**src/rtl/act_out_pack_pkg.sv**
```systemverilog
`default_nettype none
// ============================================================================
//  Module   : act_out_pack_pkg
//  Purpose  : Shared constants, result type and round/saturate helper for
//             act_out_pack. Rounding is half-up when ACT_OUT_PACK_ROUND_EN
//             is defined, otherwise the shift truncates toward -inf.
//  Revision : 1.0  initial release
// ============================================================================
package act_out_pack_pkg;

    localparam int C_ACT_CAL_WIDTH   = 16;
    localparam int C_EXT_INT_WIDTH   = 4;
    localparam int C_EXT_FRAC_WIDTH  = 4;
    localparam int C_PACK_N          = 4;
    localparam int C_W               = C_EXT_INT_WIDTH + C_ACT_CAL_WIDTH + C_EXT_FRAC_WIDTH;
    localparam int C_LANE_BYTES      = C_ACT_CAL_WIDTH / 8;
    localparam int C_KEEP_WIDTH      = C_LANE_BYTES * C_PACK_N;
    localparam int C_SAT_CNT_WIDTH   = 16;
    localparam int C_MAX_CAL_WIDTH   = 16;

`ifdef ACT_OUT_PACK_ROUND_EN
    localparam bit C_ROUND_EN = 1'b1;
`else
    localparam bit C_ROUND_EN = 1'b0;
`endif

    typedef struct packed {
        logic                       sat;
        logic [C_MAX_CAL_WIDTH-1:0] val;
    } rs_result_t;

    // 64-bit working width absorbs the rounding carry, so the clamp sees it.
    function automatic rs_result_t round_sat(input logic signed [63:0] x,
                                             input int                 frac_w,
                                             input int                 cal_w,
                                             input bit                 round_en);
        logic signed [63:0] t;
        logic signed [63:0] hi;
        logic signed [63:0] lo;
        rs_result_t         r;
        t = x;
        if (round_en && frac_w > 0)
            t = t + (64'sd1 <<< (frac_w - 1));
        t  = t >>> frac_w;
        hi = (64'sd1 <<< (cal_w - 1)) - 64'sd1;
        lo = -(64'sd1 <<< (cal_w - 1));
        r.sat = 1'b0;
        r.val = t[C_MAX_CAL_WIDTH-1:0];
        if (t > hi) begin
            r.sat = 1'b1;
            r.val = hi[C_MAX_CAL_WIDTH-1:0];
        end else if (t < lo) begin
            r.sat = 1'b1;
            r.val = lo[C_MAX_CAL_WIDTH-1:0];
        end
        return r;
    endfunction

endpackage
`default_nettype wire

```
**src/rtl/act_out_pack_fifo.sv**
```systemverilog
`default_nettype none
// ============================================================================
//  Module   : act_pack_fifo
//  Purpose  : Synchronous show-ahead word FIFO; head entry reads as zero
//             while empty.
//  Revision : 1.0  initial release
// ============================================================================
module act_pack_fifo #(
    parameter int DATA_W = 64,
    parameter int KEEP_W = 8,
    parameter int DEPTH  = 16
) (
    input  logic                     clk,
    input  logic                     rst_n,
    input  logic                     i_push,
    input  logic [DATA_W-1:0]        i_data,
    input  logic [KEEP_W-1:0]        i_keep,
    input  logic                     i_last,
    input  logic                     i_pop,
    output logic [DATA_W-1:0]        o_data,
    output logic [KEEP_W-1:0]        o_keep,
    output logic                     o_last,
    output logic                     o_full,
    output logic                     o_empty,
    output logic [$clog2(DEPTH):0]   o_count
);

    localparam int c_ptr_w = $clog2(DEPTH);
    localparam int c_ent_w = DATA_W + KEEP_W + 1;
    localparam logic [c_ptr_w:0] c_full = (c_ptr_w + 1)'(DEPTH);

    logic [c_ent_w-1:0] r_mem [DEPTH];
    logic [c_ptr_w-1:0] r_wr_ptr;
    logic [c_ptr_w-1:0] r_rd_ptr;
    logic [c_ptr_w:0]   r_count;
    logic               w_wr_en;
    logic               w_rd_en;
    logic [c_ent_w-1:0] w_head;

    assign o_empty = (r_count == '0);
    assign o_full  = (r_count == c_full);
    assign w_rd_en = i_pop && !o_empty;
    assign w_wr_en = i_push && (!o_full || w_rd_en);
    assign w_head  = o_empty ? '0 : r_mem[r_rd_ptr];
    assign {o_last, o_keep, o_data} = w_head;
    assign o_count = r_count;

    always_ff @(posedge clk) begin
        if (w_wr_en)
            r_mem[r_wr_ptr] <= {i_last, i_keep, i_data};
    end

    always_ff @(posedge clk or negedge rst_n) begin
        if (!rst_n) begin
            r_wr_ptr <= '0;
            r_rd_ptr <= '0;
            r_count  <= '0;
        end else begin
            if (w_wr_en)
                r_wr_ptr <= r_wr_ptr + c_ptr_w'(1);
            if (w_rd_en)
                r_rd_ptr <= r_rd_ptr + c_ptr_w'(1);
            if (w_wr_en && !w_rd_en)
                r_count <= r_count + (c_ptr_w + 1)'(1);
            else if (!w_wr_en && w_rd_en)
                r_count <= r_count - (c_ptr_w + 1)'(1);
        end
    end

endmodule
`default_nettype wire

```
**src/rtl/act_out_pack.sv**
```systemverilog
`default_nettype none
// ============================================================================
//  Module   : act_out_pack
//  Purpose  : Round/saturate activation results, pack PACK_N per word, buffer
//             and stream on AXI-Stream. Macro: ACT_OUT_PACK_ROUND_EN.
//  Revision : 1.0  initial release
// ============================================================================
module act_out_pack
    import act_out_pack_pkg::*;
#(
    parameter int  ACT_CAL_WIDTH         = C_ACT_CAL_WIDTH,
    parameter int  ACT_IN_QUAZ_ACC       = 10,
    parameter int  ACT_IN_EXT_INT_WIDTH  = C_EXT_INT_WIDTH,
    parameter int  ACT_IN_EXT_FRAC_WIDTH = C_EXT_FRAC_WIDTH,
    parameter int  PACK_N                = C_PACK_N,
    parameter int  FIFO_DEPTH            = 16,
    parameter int  ALMOST_FULL_MARGIN    = 4,
    parameter real SIMULATION_DELAY      = 1.0
) (
    input  logic                              clk,
    input  logic                              rst_n,
    input  logic [ACT_CAL_WIDTH*2-1:0]        act_in,
    input  logic                              act_in_vld,
    input  logic                              act_in_last,
    output logic                              act_in_almost_full,
    output logic [ACT_CAL_WIDTH*PACK_N-1:0]   m_axis_data,
    output logic [ACT_CAL_WIDTH*PACK_N/8-1:0] m_axis_keep,
    output logic                              m_axis_last,
    output logic                              m_axis_valid,
    input  logic                              m_axis_ready,
    output logic [C_SAT_CNT_WIDTH-1:0]        sat_cnt,
    input  logic                              sat_cnt_clr,
    output logic                              ovf_err
);

    localparam int c_w          = ACT_IN_EXT_INT_WIDTH + ACT_CAL_WIDTH + ACT_IN_EXT_FRAC_WIDTH;
    localparam int c_lane_bytes = ACT_CAL_WIDTH / 8;
    localparam int c_keep_w     = c_lane_bytes * PACK_N;
    localparam int c_data_w     = ACT_CAL_WIDTH * PACK_N;
    localparam int c_lane_w     = (PACK_N > 1) ? $clog2(PACK_N) : 1;
    localparam int c_cnt_w      = $clog2(FIFO_DEPTH) + 1;
    localparam logic [c_lane_w-1:0] c_lane_max  = c_lane_w'(PACK_N - 1);
    localparam logic [c_cnt_w-1:0]  c_af_thresh = c_cnt_w'(FIFO_DEPTH - ALMOST_FULL_MARGIN);

    // Quantization precision and sim delay only describe the upstream contract.
    if (ACT_IN_QUAZ_ACC >= 0 && SIMULATION_DELAY >= 0.0) begin : g_cfg_info
    end

    if (c_w < 2 * ACT_CAL_WIDTH) begin : g_unused_hi
        logic w_unused_hi;
        assign w_unused_hi = ^act_in[2*ACT_CAL_WIDTH-1:c_w];
    end

    logic signed [63:0]           w_ext;
    rs_result_t                   w_rs;
    logic                         r_s1_vld;
    logic                         r_s1_last;
    logic [ACT_CAL_WIDTH-1:0]     r_s1_val;
    logic [C_SAT_CNT_WIDTH-1:0]   r_sat_cnt;
    logic [c_lane_w-1:0]          r_lane;
    logic [c_data_w-1:0]          r_acc;
    logic [c_data_w-1:0]          w_merged;
    logic [c_keep_w-1:0]          w_keep;
    logic                         w_done;
    logic                         w_pop;
    logic                         w_full;
    logic                         w_empty;
    logic [c_cnt_w-1:0]           w_count;
    logic                         r_af;
    logic                         r_ovf;

    assign w_ext = {{(64 - c_w){act_in[c_w-1]}}, act_in[c_w-1:0]};
    assign w_rs  = round_sat(w_ext, ACT_IN_EXT_FRAC_WIDTH, ACT_CAL_WIDTH, C_ROUND_EN);

    always_ff @(posedge clk or negedge rst_n) begin
        if (!rst_n) begin
            r_s1_vld  <= 1'b0;
            r_s1_last <= 1'b0;
            r_s1_val  <= '0;
            r_sat_cnt <= '0;
        end else begin
            r_s1_vld  <= act_in_vld;
            r_s1_last <= act_in_vld && act_in_last;
            if (act_in_vld)
                r_s1_val <= w_rs.val[ACT_CAL_WIDTH-1:0];
            // Clear wins over a coincident increment.
            if (sat_cnt_clr)
                r_sat_cnt <= '0;
            else if (act_in_vld && w_rs.sat && r_sat_cnt != '1)
                r_sat_cnt <= r_sat_cnt + C_SAT_CNT_WIDTH'(1);
        end
    end

    always_comb begin
        w_merged = r_acc;
        w_merged[r_lane*ACT_CAL_WIDTH +: ACT_CAL_WIDTH] = r_s1_val;
        w_keep = '0;
        for (int l = 0; l < PACK_N; l++) begin
            if (l <= int'(r_lane))
                w_keep[l*c_lane_bytes +: c_lane_bytes] = '1;
        end
    end

    assign w_done = r_s1_vld && (r_lane == c_lane_max || r_s1_last);
    assign w_pop  = m_axis_valid && m_axis_ready;

    always_ff @(posedge clk or negedge rst_n) begin
        if (!rst_n) begin
            r_lane <= '0;
            r_acc  <= '0;
            r_af   <= 1'b0;
            r_ovf  <= 1'b0;
        end else begin
            // Completed words restart from a zeroed accumulator, dropped or not.
            if (w_done) begin
                r_lane <= '0;
                r_acc  <= '0;
            end else if (r_s1_vld) begin
                r_lane <= r_lane + c_lane_w'(1);
                r_acc  <= w_merged;
            end
            r_af <= (w_count >= c_af_thresh);
            if (w_done && w_full && !w_pop)
                r_ovf <= 1'b1;
        end
    end

    act_pack_fifo #(
        .DATA_W (c_data_w),
        .KEEP_W (c_keep_w),
        .DEPTH  (FIFO_DEPTH)
    ) u_fifo (
        .clk     (clk),
        .rst_n   (rst_n),
        .i_push  (w_done),
        .i_data  (w_merged),
        .i_keep  (w_keep),
        .i_last  (r_s1_last),
        .i_pop   (w_pop),
        .o_data  (m_axis_data),
        .o_keep  (m_axis_keep),
        .o_last  (m_axis_last),
        .o_full  (w_full),
        .o_empty (w_empty),
        .o_count (w_count)
    );

    assign m_axis_valid       = !w_empty;
    assign act_in_almost_full = r_af;
    assign sat_cnt            = r_sat_cnt;
    assign ovf_err            = r_ovf;

endmodule
`default_nettype wire

```
**config.mk**
```make
export PLATFORM = asap7
export DESIGN_NAME = act_out_pack
export DESIGN_NICKNAME = d
export VERILOG_FILES = /design/src/rtl/act_out_pack_pkg.sv /design/src/rtl/act_out_pack_fifo.sv /design/src/rtl/act_out_pack.sv
export SDC_FILE = /design/constraint.sdc
export NUM_CORES = 1
export LEC_CHECK = 0
export BUFFER_PORTS_ARGS = -buffer_cell BUFx4_ASAP7_75t_R
export CORE_MARGIN = 1.5
export CORE_UTILIZATION = 34
export CORNER = TC
export DETAILED_ROUTE_END_ITERATION = 10
export PLACE_DENSITY_LB_ADDON = 0.25
export SLEW_MARGIN = 0
export SYNTH_ARGS = -nofsm -noshare
export SYNTH_HDL_FRONTEND = slang
export SYNTH_HIERARCHICAL = 1
export SYNTH_MINIMUM_KEEP_SIZE = 0
export SYNTH_SLANG_ARGS = --single-unit
```
**constraint.sdc**
```tcl
# times in ps, capacitances in fF
create_clock -name clk -period 600 [get_ports clk]
set_input_delay 30 -clock clk [delete_from_list [all_inputs] [get_ports clk]]
set_output_delay 30 -clock clk [all_outputs]
set_load 1 [all_outputs]
```
==> impl_metrics.ini, run 1 <==
[status]
status = finished, final reports clean

[pwr]
pwr_density_cell_nw_per_um2 = 14800
p_leak_nw = 759
peakVddDrop_v = 0.00563

[finish]
antennaDiodeCount = 0
syn_to_final_growth_pct = 4.27
final_cells = 6989
drive_gt1_frac = 0.179
fin_util = 0.356
layout_commonest_cell = AO21x1
most-common-layout-cells = AO21x1 (1,619), DFFHQNx1 (1,168), NOR2x1 (980)
layout.nets = 6412

[sta]
hold_viol_final = 0
slew-limit-headroom = 0.0314
drv_slew = 0
fin_skew_ps = 12.3
timing.setup.tns_ps = 0
worst_pin_slew_ps = 310
final-setup-viol-count = 0
rsz0062_at_grt = false
min_period_over_period = 0.960
fin_crit_ps = 576
fin_hold_ws_ps = 24.3
fmax_ghz = 1.74
setup_ws_ps = 24.1

[floorplan]
coreArea_sq_um = 2530
dieWidth_um = 53.5
die_h_um = 53.5
dieArea_sq_um = 2860
rows = 186
io_pins = 130
initial_core_util = 0.342

[clock_network]
cts_tree = built
cts.path.max_buffers = 3
cts-htree-levels = 3
clockRootBuffer = BUFx16f
clk_pin_slew_ps = 17
numCtsBuffers = 75
cts.sinks = 1283
clock_latency_ps = 100

[drt]
routed_wl_um = 20300
vias_per_cell = 7.96
drtPass1Iterations = 4
wire_per_inst_um = 2.90
vias = 55600
drtIter0Drc = 1091
dr_wl_m3_um = 9870
m2_length_um = 8800
route.detailed.drc = 0
dr_wl_m4_um = 1350
postRouteAntennaNets = 0

[critical_path]
end_kind = flop
worstPathMaxFanout = 78
worstSetupPathType = reg2reg
critPathArrivalTime_ps = 662
worstSetupStartpointType = flop
crit_required_ps = 686

[placed_design]
hpwlAfterDp_um = 11600
dp_slack_ps = 80.7
dp.cells = 6770
port_buffers = 117
gp_congestion = 0.544

[logic_synthesis]
yosys_warnings = 33
synthCells = 6509
syn_avg_cell_area_sq_um = 0.133
netlist_area_sq_um = 865

[global_routing]
grt_pass1_wl_um = 29800
grt_pass1_vias = 49800
grt_max_degree = 120
gr-usage-all-layers = 0.0829
gr-total-overflow = 0

[flow_run]
maxCapViolations = 0

[min_path]
hp-class = in2reg
[per-stage QoR]
stage | area (sq um) | total power [mW]
finish | 902 | 13.3
global route | 902 | 13.8
CTS | 902 | 13.4
detailed placement | 857 | 11.1
global placement | 857 | 11.1
floorplan | 871 | 10.2
[sequential cells by signal, summed over array words and instances, names as in the netlist]
| name | count |
|---|---|
| u_fifo/r_wr_ptr | 4 |
| sat_cnt | 16 |
| act_in_almost_full | 1 |
| r_acc | 64 |
| r_s1_val | 16 |
| u_fifo/r_mem | 1168 |
| u_fifo/r_rd_ptr | 4 |
| u_fifo/o_count | 5 |
| ovf_err | 1 |
| r_s1_vld | 1 |
| r_lane | 2 |
| r_s1_last | 1 |
[final cells by class]
cell class,count,area (sq um)
clock buffers,109,36.3
clock inverters,24,3.03
fillers,11500,1630
inverters,168,7.44
multi-input cells,4399,416
flip-flops and latches,1283,384
well taps,560,16.3
tie cells,117,5.12
repair buffers,329,34.4
[report_power, final]
group          switching [mW]  internal [mW]
clock                   0.942           1.36
sequential              0.789           4.58
combinational            2.78           2.88
[per-layer routing]
| metal | up-vias | GRT usage | share of wire |
|---|---|---|---|
| M4 | 204 | 0.0129 | 0.066 |
| M2 | 31800 | 0.207 | 0.43 |
| M6 | 0 | 0 | 0 |
| M3 | 2333 | 0.172 | 0.49 |
| M5 | 2 | 0.00990 | 0.012 |
| M7 | - | 0 | 0 |
| M1 | 21300 | - | - |
[critical path, stage by stage, from the launching register on]
cell and delay (ps):
DFFASRHQNx1 61, OR2x2 59, INVx1 28, OA21x2 49, BUFx3 53, AND3x1 43, AND4x1 59, BUFx24 40
NOR2x1 36, AO21x1 29
[path summary, 6_finish.rpt]
kind	from	end	slack, ps	cells after the start
worst max-delay path	r_lane[1]	u_fifo/r_mem[0][34]	24	9
worst min-delay path	act_in[11]	r_s1_val[7]	24	7
worst max register to register	r_lane[1]	u_fifo/r_mem[0][34]	24	9
worst min register to register	u_fifo/r_mem[11][59]	u_fifo/r_mem[11][59]	51	1
max in group asynchronous	rst_n	r_acc[38]	487	6
min in group asynchronous	rst_n	act_in_almost_full	35	6
[timing repair]
item / in CTS / in global routing
hold endpoints to repair: 99 / 0
setup buffers: 0 / 0
hold buffers: 86 / 0
Power figures use the tool's default switching activity.
==> run 2: changes to the inputs <==
Settings changed: SYNTH_HIERARCHICAL 1 to not set, SYNTH_MINIMUM_KEEP_SIZE 0 to not set.
==> impl_metrics.ini, run 2 <==
[pwr]
p_int_mw = 9.14
pwr_density_cell_nw_per_um2 = 15900
p_sw_frac = 0.332
p_leak_nw = 725
total_power_mw = 13.7
peakVddDrop_v = 0.00639
p_seq_frac = 0.371
clkPwrFrac = 0.165
pwr-share-comb = 0.464
power_switching_mw = 4.53

[critical_path]
crit_required_ps = 570
worstSetupStartpointType = flop
cp_cell_sequence = AND5x1 > INVx1 > AND2x2 > BUFx3 > AO32x1 > BUFx4
r2r-start = r_s1_vld
worstSetupPathType = reg2out
critPathSlowestCell = DFFASRHQNx1
cp_slowest_stage_delay_ps = 78
critPathArrivalTime_ps = 537
worstPathMaxFanout = 26
cp-startpoint = u_fifo.o_count[1]
end_kind = output pin

[clock_network]
cts.path.max_buffers = 3
cts_tree = built
cts.sinks = 1203
clock_latency_ps = 98
clockRootBuffer = BUFx16f
clk_pin_slew_ps = 20
numCtsBuffers = 69
cts-htree-levels = 3

[sta]
hold_viol_final = 0
timing.setup.tns_ps = 0
fmax_ghz = 1.76
rsz0062_at_grt = false
drv_slew = 16
min_period_over_period = 0.944
worst_pin_slew_ps = 339
slew-limit-headroom = -0.0608
fin_skew_ps = 10.9
fin_crit_ps = 567
final-setup-viol-count = 0

[global_routing]
grt_pass1_vias = 46900
gr-usage-all-layers = 0.0828
grt_max_degree = 198
grt_pass1_wl_um = 28200
gr-max-usage-layer = M2
use_m3 = 0.167
use_m4 = 0.0160
grt_use_m2 = 0.209
gr-total-overflow = 0

[flow_run]
maxCapViolations = 0

[floorplan]
die_h_um = 52.0
coreArea_sq_um = 2380
io_pins = 130
dieArea_sq_um = 2700
dieWidth_um = 52.0
initial_core_util = 0.343
rows = 180

[drt]
drtPass1Iterations = 6
postRouteAntennaNets = 0
vias = 54000
vias_per_cell = 8.16
wire_per_inst_um = 2.92
drtIter0Drc = 882
route.detailed.drc = 0
routed_wl_um = 19300

[logic_synthesis]
synth_common_cells = DFFHQNx1 (1,088), NAND2x1 (1,014), OA21x2 (987)
syn_avg_cell_area_sq_um = 0.132
yosysTopAreaCellShare = 0.389
yosys-top-cells-area = DFFHQNx1 (39%), OA21x2 (12%), NAND2x1 (11%), AO21x1 (7.7%), DFFASRHQNx1 (5.3%)
ys_async_sr_fraction = 0.0956
ys_ff_latch = 1203
synthCells = 6197
yosysTopAreaCell = DFFHQNx1
ys_seq_area_frac = 0.442
synth_ff_type = DFFHQNx1
yosys.cell_count.top_type = DFFHQNx1
synth.distinct_cells = 36
netlist_area_sq_um = 816
yosys_warnings = 1

[placed_design]
gp_congestion = 0.549
port_buffers = 117
hpwlAfterDp_um = 10600

[status]
violations = max-slew violations
status = complete, but fails checks

[finish]
largest_register_ffs = 1088
seq_area_sq_um = 361
drive_gt1_frac = 0.333
most-common-layout-cells = DFFHQNx1 (1,088), NAND2x1 (1,014), OA21x2 (987)
layout_commonest_cell = DFFHQNx1
antennaDiodeCount = 0
fin_util = 0.361
syn_to_final_growth_pct = 5.23
top_register = u_fifo.r_mem
layout.nets = 6151
n_fill_cell = 10800
multiInputGateArea_sq_um = 396
reg.largest.list = u_fifo.r_mem: 1088 flops, r_acc: 64 flops

[min_path]
hp-class = in2async
-- run 2: through the flow --
stage / hold WS, ps / instance area, sq um / instances / worst slack, ps
after floorplan: 8.84 / 821 / 6311 / 206
after global placement: 48.1 / 814 / 6421 / 135
after detailed placement: 48.0 / 814 / 6421 / 131
after CTS: 0.454 / 858 / 6612 / 10.7
after global routing: 13.3 / 859 / 6614 / 11.9
final: 16.4 / 859 / 6614 / 33.3
-- run 2: repair_timing --
item / in CTS / in global routing
endpoints found under the hold margin: 100 / 0
hold buffers: 68 / 0
endpoints found under the setup margin: 0 / 14
setup buffers: 0 / 1
-- run 2: metal layers --
layer  routed length [um]  share of wire  up-vias
M7                      0              0        -
M3                   9200           0.48     2150
M5                    227          0.012        0
M4                   1380          0.072      182
M6                      0              0        0
M2                   8500           0.44    31300
M1                      -              -    20400
-- run 2: final cells by class --
class / instances / area share
flip-flops and latches: 1203 / 0.420
repair buffers: 293 / 0.0364
tie cells: 115 / 0.00586
multi-input cells: 4120 / 0.461
clock buffers: 111 / 0.0435
clock inverters: 12 / 0.00149
inverters: 309 / 0.0159
well taps: 451 / 0.0153
-- run 2: logic make-up (layout without fill, tap and decap cells) --
family                   count (synthesis)  in the layout  synth area share
flip-flops                            1203           1203             0.442
buffers and inverters                  873            725            0.0722
adder cells (fa/ha/maj)                  2              2          0.000500
XOR/XNOR                                10             10           0.00197
AND/OR/NAND/NOR                       1853           1853             0.200
AO/OA/AOI/OAI                         2255           2255             0.283
other                                    1            115         0.0000536
-- run 2: critical path: cells and delay by family, from the launching register on --
| kind | cells | cell delay (ps) |
|---|---|---|
| compound gates | 1 | 64 |
| buf+inv | 3 | 141 |
| flops | 1 | 78 |
| simple gates | 2 | 137 |
-- run 2: worst paths after layout --
| kind | end | slack (ps) | depth (start not counted) |
|---|---|---|---|
| min | r_lane[0] | 16 | 5 |
| min reg2reg | u_fifo.r_mem[15][65] | 54 | 1 |
| max | m_axis_keep[3] | 33 | 6 |
| max in group asynchronous | r_acc[0] | 532 | 5 |
| max reg2reg | u_fifo.r_mem[0][22] | 114 | 6 |
| min in group clk | sat_cnt[14] | 23 | 6 |
-- run 2: power groups by stage --
stage          clock network [mW]  registers (mW)  logic [mW]
3_3_place_gp                    0            5.16        6.31
4_1_cts                      2.28            5.08        6.36
5_1_grt                      2.35            5.14        6.68
2_1_floorplan                   0            5.09        5.42
3_5_place_dp                    0            5.17        6.32
6_report                     2.26            5.07        6.34
==> run 3: changes to the inputs <==
Settings changed: REMOVE_ABC_BUFFERS set to 1.
==> impl_metrics.ini, run 3 (synthesis gave the netlist of run 2 again) <==
[status]
status = finished, final reports clean

[floorplan]
dieArea_sq_um = 2700
coreArea_sq_um = 2380
initial_core_util = 0.343
io_pins = 130
dieWidth_um = 52.0
die_h_um = 52.0
rows = 180

[clock_network]
clockRootBuffer = BUFx16f
cts.path.max_buffers = 3
cts-htree-levels = 3
numCtsBuffers = 70
cts_tree = built
cts-resized-gates = 0
cts.sinks = 1203
clk_pin_slew_ps = 20
clock_latency_ps = 100

[global_routing]
gr-total-overflow = 0
grt_pass1_vias = 46600
grt_max_degree = 135
grt_pass1_wl_um = 28100
gr-usage-all-layers = 0.0824

[finish]
seq_area_sq_um = 361
multiInputGateArea_sq_um = 396
reg.largest.list = u_fifo.r_mem: 1088 flops, r_acc: 64 flops
antennaDiodeCount = 0
final_cells = 6587
most-common-layout-cells = DFFHQNx1 (1,088), NAND2x1 (1,014), OA21x2 (987)
top_register = u_fifo.r_mem
largest_register_ffs = 1088
syn_to_final_growth_pct = 4.73
drive_gt1_frac = 0.330
layout_commonest_cell = DFFHQNx1
fin_util = 0.359
n_fill_cell = 10700
layout.nets = 6123

[pwr]
p_sw_frac = 0.332
p_int_mw = 9.08
pwr-share-comb = 0.463
clkPwrFrac = 0.163
power_switching_mw = 4.51
peakVddDrop_v = 0.00634
p_seq_frac = 0.374
p_leak_nw = 716
pwr_density_cell_nw_per_um2 = 15900

[min_path]
hp-class = in2async

[sta]
hold_viol_final = 0
final-setup-viol-count = 0
slew-limit-headroom = 0.0780
fin_skew_ps = 10.6
worst_pin_slew_ps = 295
fin_crit_ps = 572
fmax_ghz = 1.75
drv_slew = 0
min_period_over_period = 0.954
rsz0062_at_grt = false

[critical_path]
setup.worst_path.end = m_axis_data[41]
reg2reg_depth = 6
crit_family = buffers and inverters
critPathArrivalTime_ps = 542
cp_cell_sequence = BUFx6f > BUFx10 > AND2x2 > AO21x1 > AOI22x1 > OA21x2 > AO32x1 > BUFx4
end_kind = output pin
critPathSlowestCell = AND2x2
cp_slowest_stage_delay_ps = 69
worstSetupPathType = reg2out
worstPathMaxFanout = 124
reg2reg_slack_ps = 104
cp-startpoint = u_fifo.r_rd_ptr[0]
rr_endpoint = u_fifo.r_mem[10][18]
worstSetupStartpointType = flop
crit_required_ps = 570
crit_cells = 8
worstPathBufferInverterCount = 3
r2r-start = r_s1_vld

[drt]
drtIter0Drc = 1063
route.detailed.drc = 0
postRouteAntennaNets = 0
drtPass1Iterations = 4
wire_per_inst_um = 2.92
vias_per_cell = 8.20
routed_wl_um = 19200
vias = 54000

[placed_design]
hpwlAfterDp_um = 10300
gp_congestion = 0.540
port_buffers = 117
dp.cells = 6402

[flow_run]
maxCapViolations = 0
[run 3: changes by cell type in the layout (fill, tap and decap cells not counted), sizes merged]
cell,delta
BUF,-29
CKINVDC,+2
[run 3: how the worst min path moves through the flow]
stage                    start                 end  slack, ps  cells after the start
floorplan                rst_n  act_in_almost_full          9                      0
detailed placement       rst_n          sat_cnt[7]         45                      1
finish                   rst_n           r_acc[13]         13                      5
CTS                 act_in[10]         r_s1_val[6]          2                      5
global placement         rst_n          sat_cnt[7]         45                      1
global route        act_in[10]         r_s1_val[6]         12                      5
[run 3: cell type report]
cell class / count / area share
tie cells: 115 / 0.00589
repair buffers: 264 / 0.0322
well taps: 451 / 0.0154
clock inverters: 14 / 0.00224
inverters: 309 / 0.0159
multi-input cells: 4120 / 0.464
flip-flops and latches: 1203 / 0.422
clock buffers: 111 / 0.0425
[run 3: worst register-to-register path: stages (launching register included)]
cell	delay (ps)
DFFASRHQNx1	115
INVx1	57
NAND2x1	51
OR4x1	63
BUFx6f	55
NAND2x1	111
OA21x2	28
[run 3: routing by layer]
layer	vias to the layer above	track usage	wire, um
M7	-	0	0
M6	0	0	0
M5	2	0.0108	265
M4	197	0.0144	1310
M3	2308	0.167	9250
M2	31200	0.207	8390
M1	20300	-	-
[run 3: stage by stage]
step                      hold WS, ps  instance area, sq um  worst slack, ps  TNS [ps]  power [mW]
after floorplan                  8.84                   775            -5573   -590873        9.96
after global placement           45.2                   812              127         0        11.4
after detailed placement         45.4                   812              128         0        11.5
after CTS                        1.58                   854             48.5         0        13.7
after global routing             12.0                   854             44.8         0        14.1
final                            13.3                   854             27.7         0        13.6
[run 3: power by group through the flow]
stage / Sequential, mW / Combinational (mW) / Clock (mW)
floorplan: 5.24 / 4.72 / 0
global placement: 5.16 / 6.27 / 0
detailed placement: 5.16 / 6.29 / 0
CTS: 5.08 / 6.33 / 2.24
global route: 5.14 / 6.63 / 2.31
finish: 5.08 / 6.29 / 2.22
[run 3: what timing repair did]
item	4_1_cts	5_1_grt
hold buffers	60	0
setup buffers	0	0
endpoints found under the hold margin	78	0
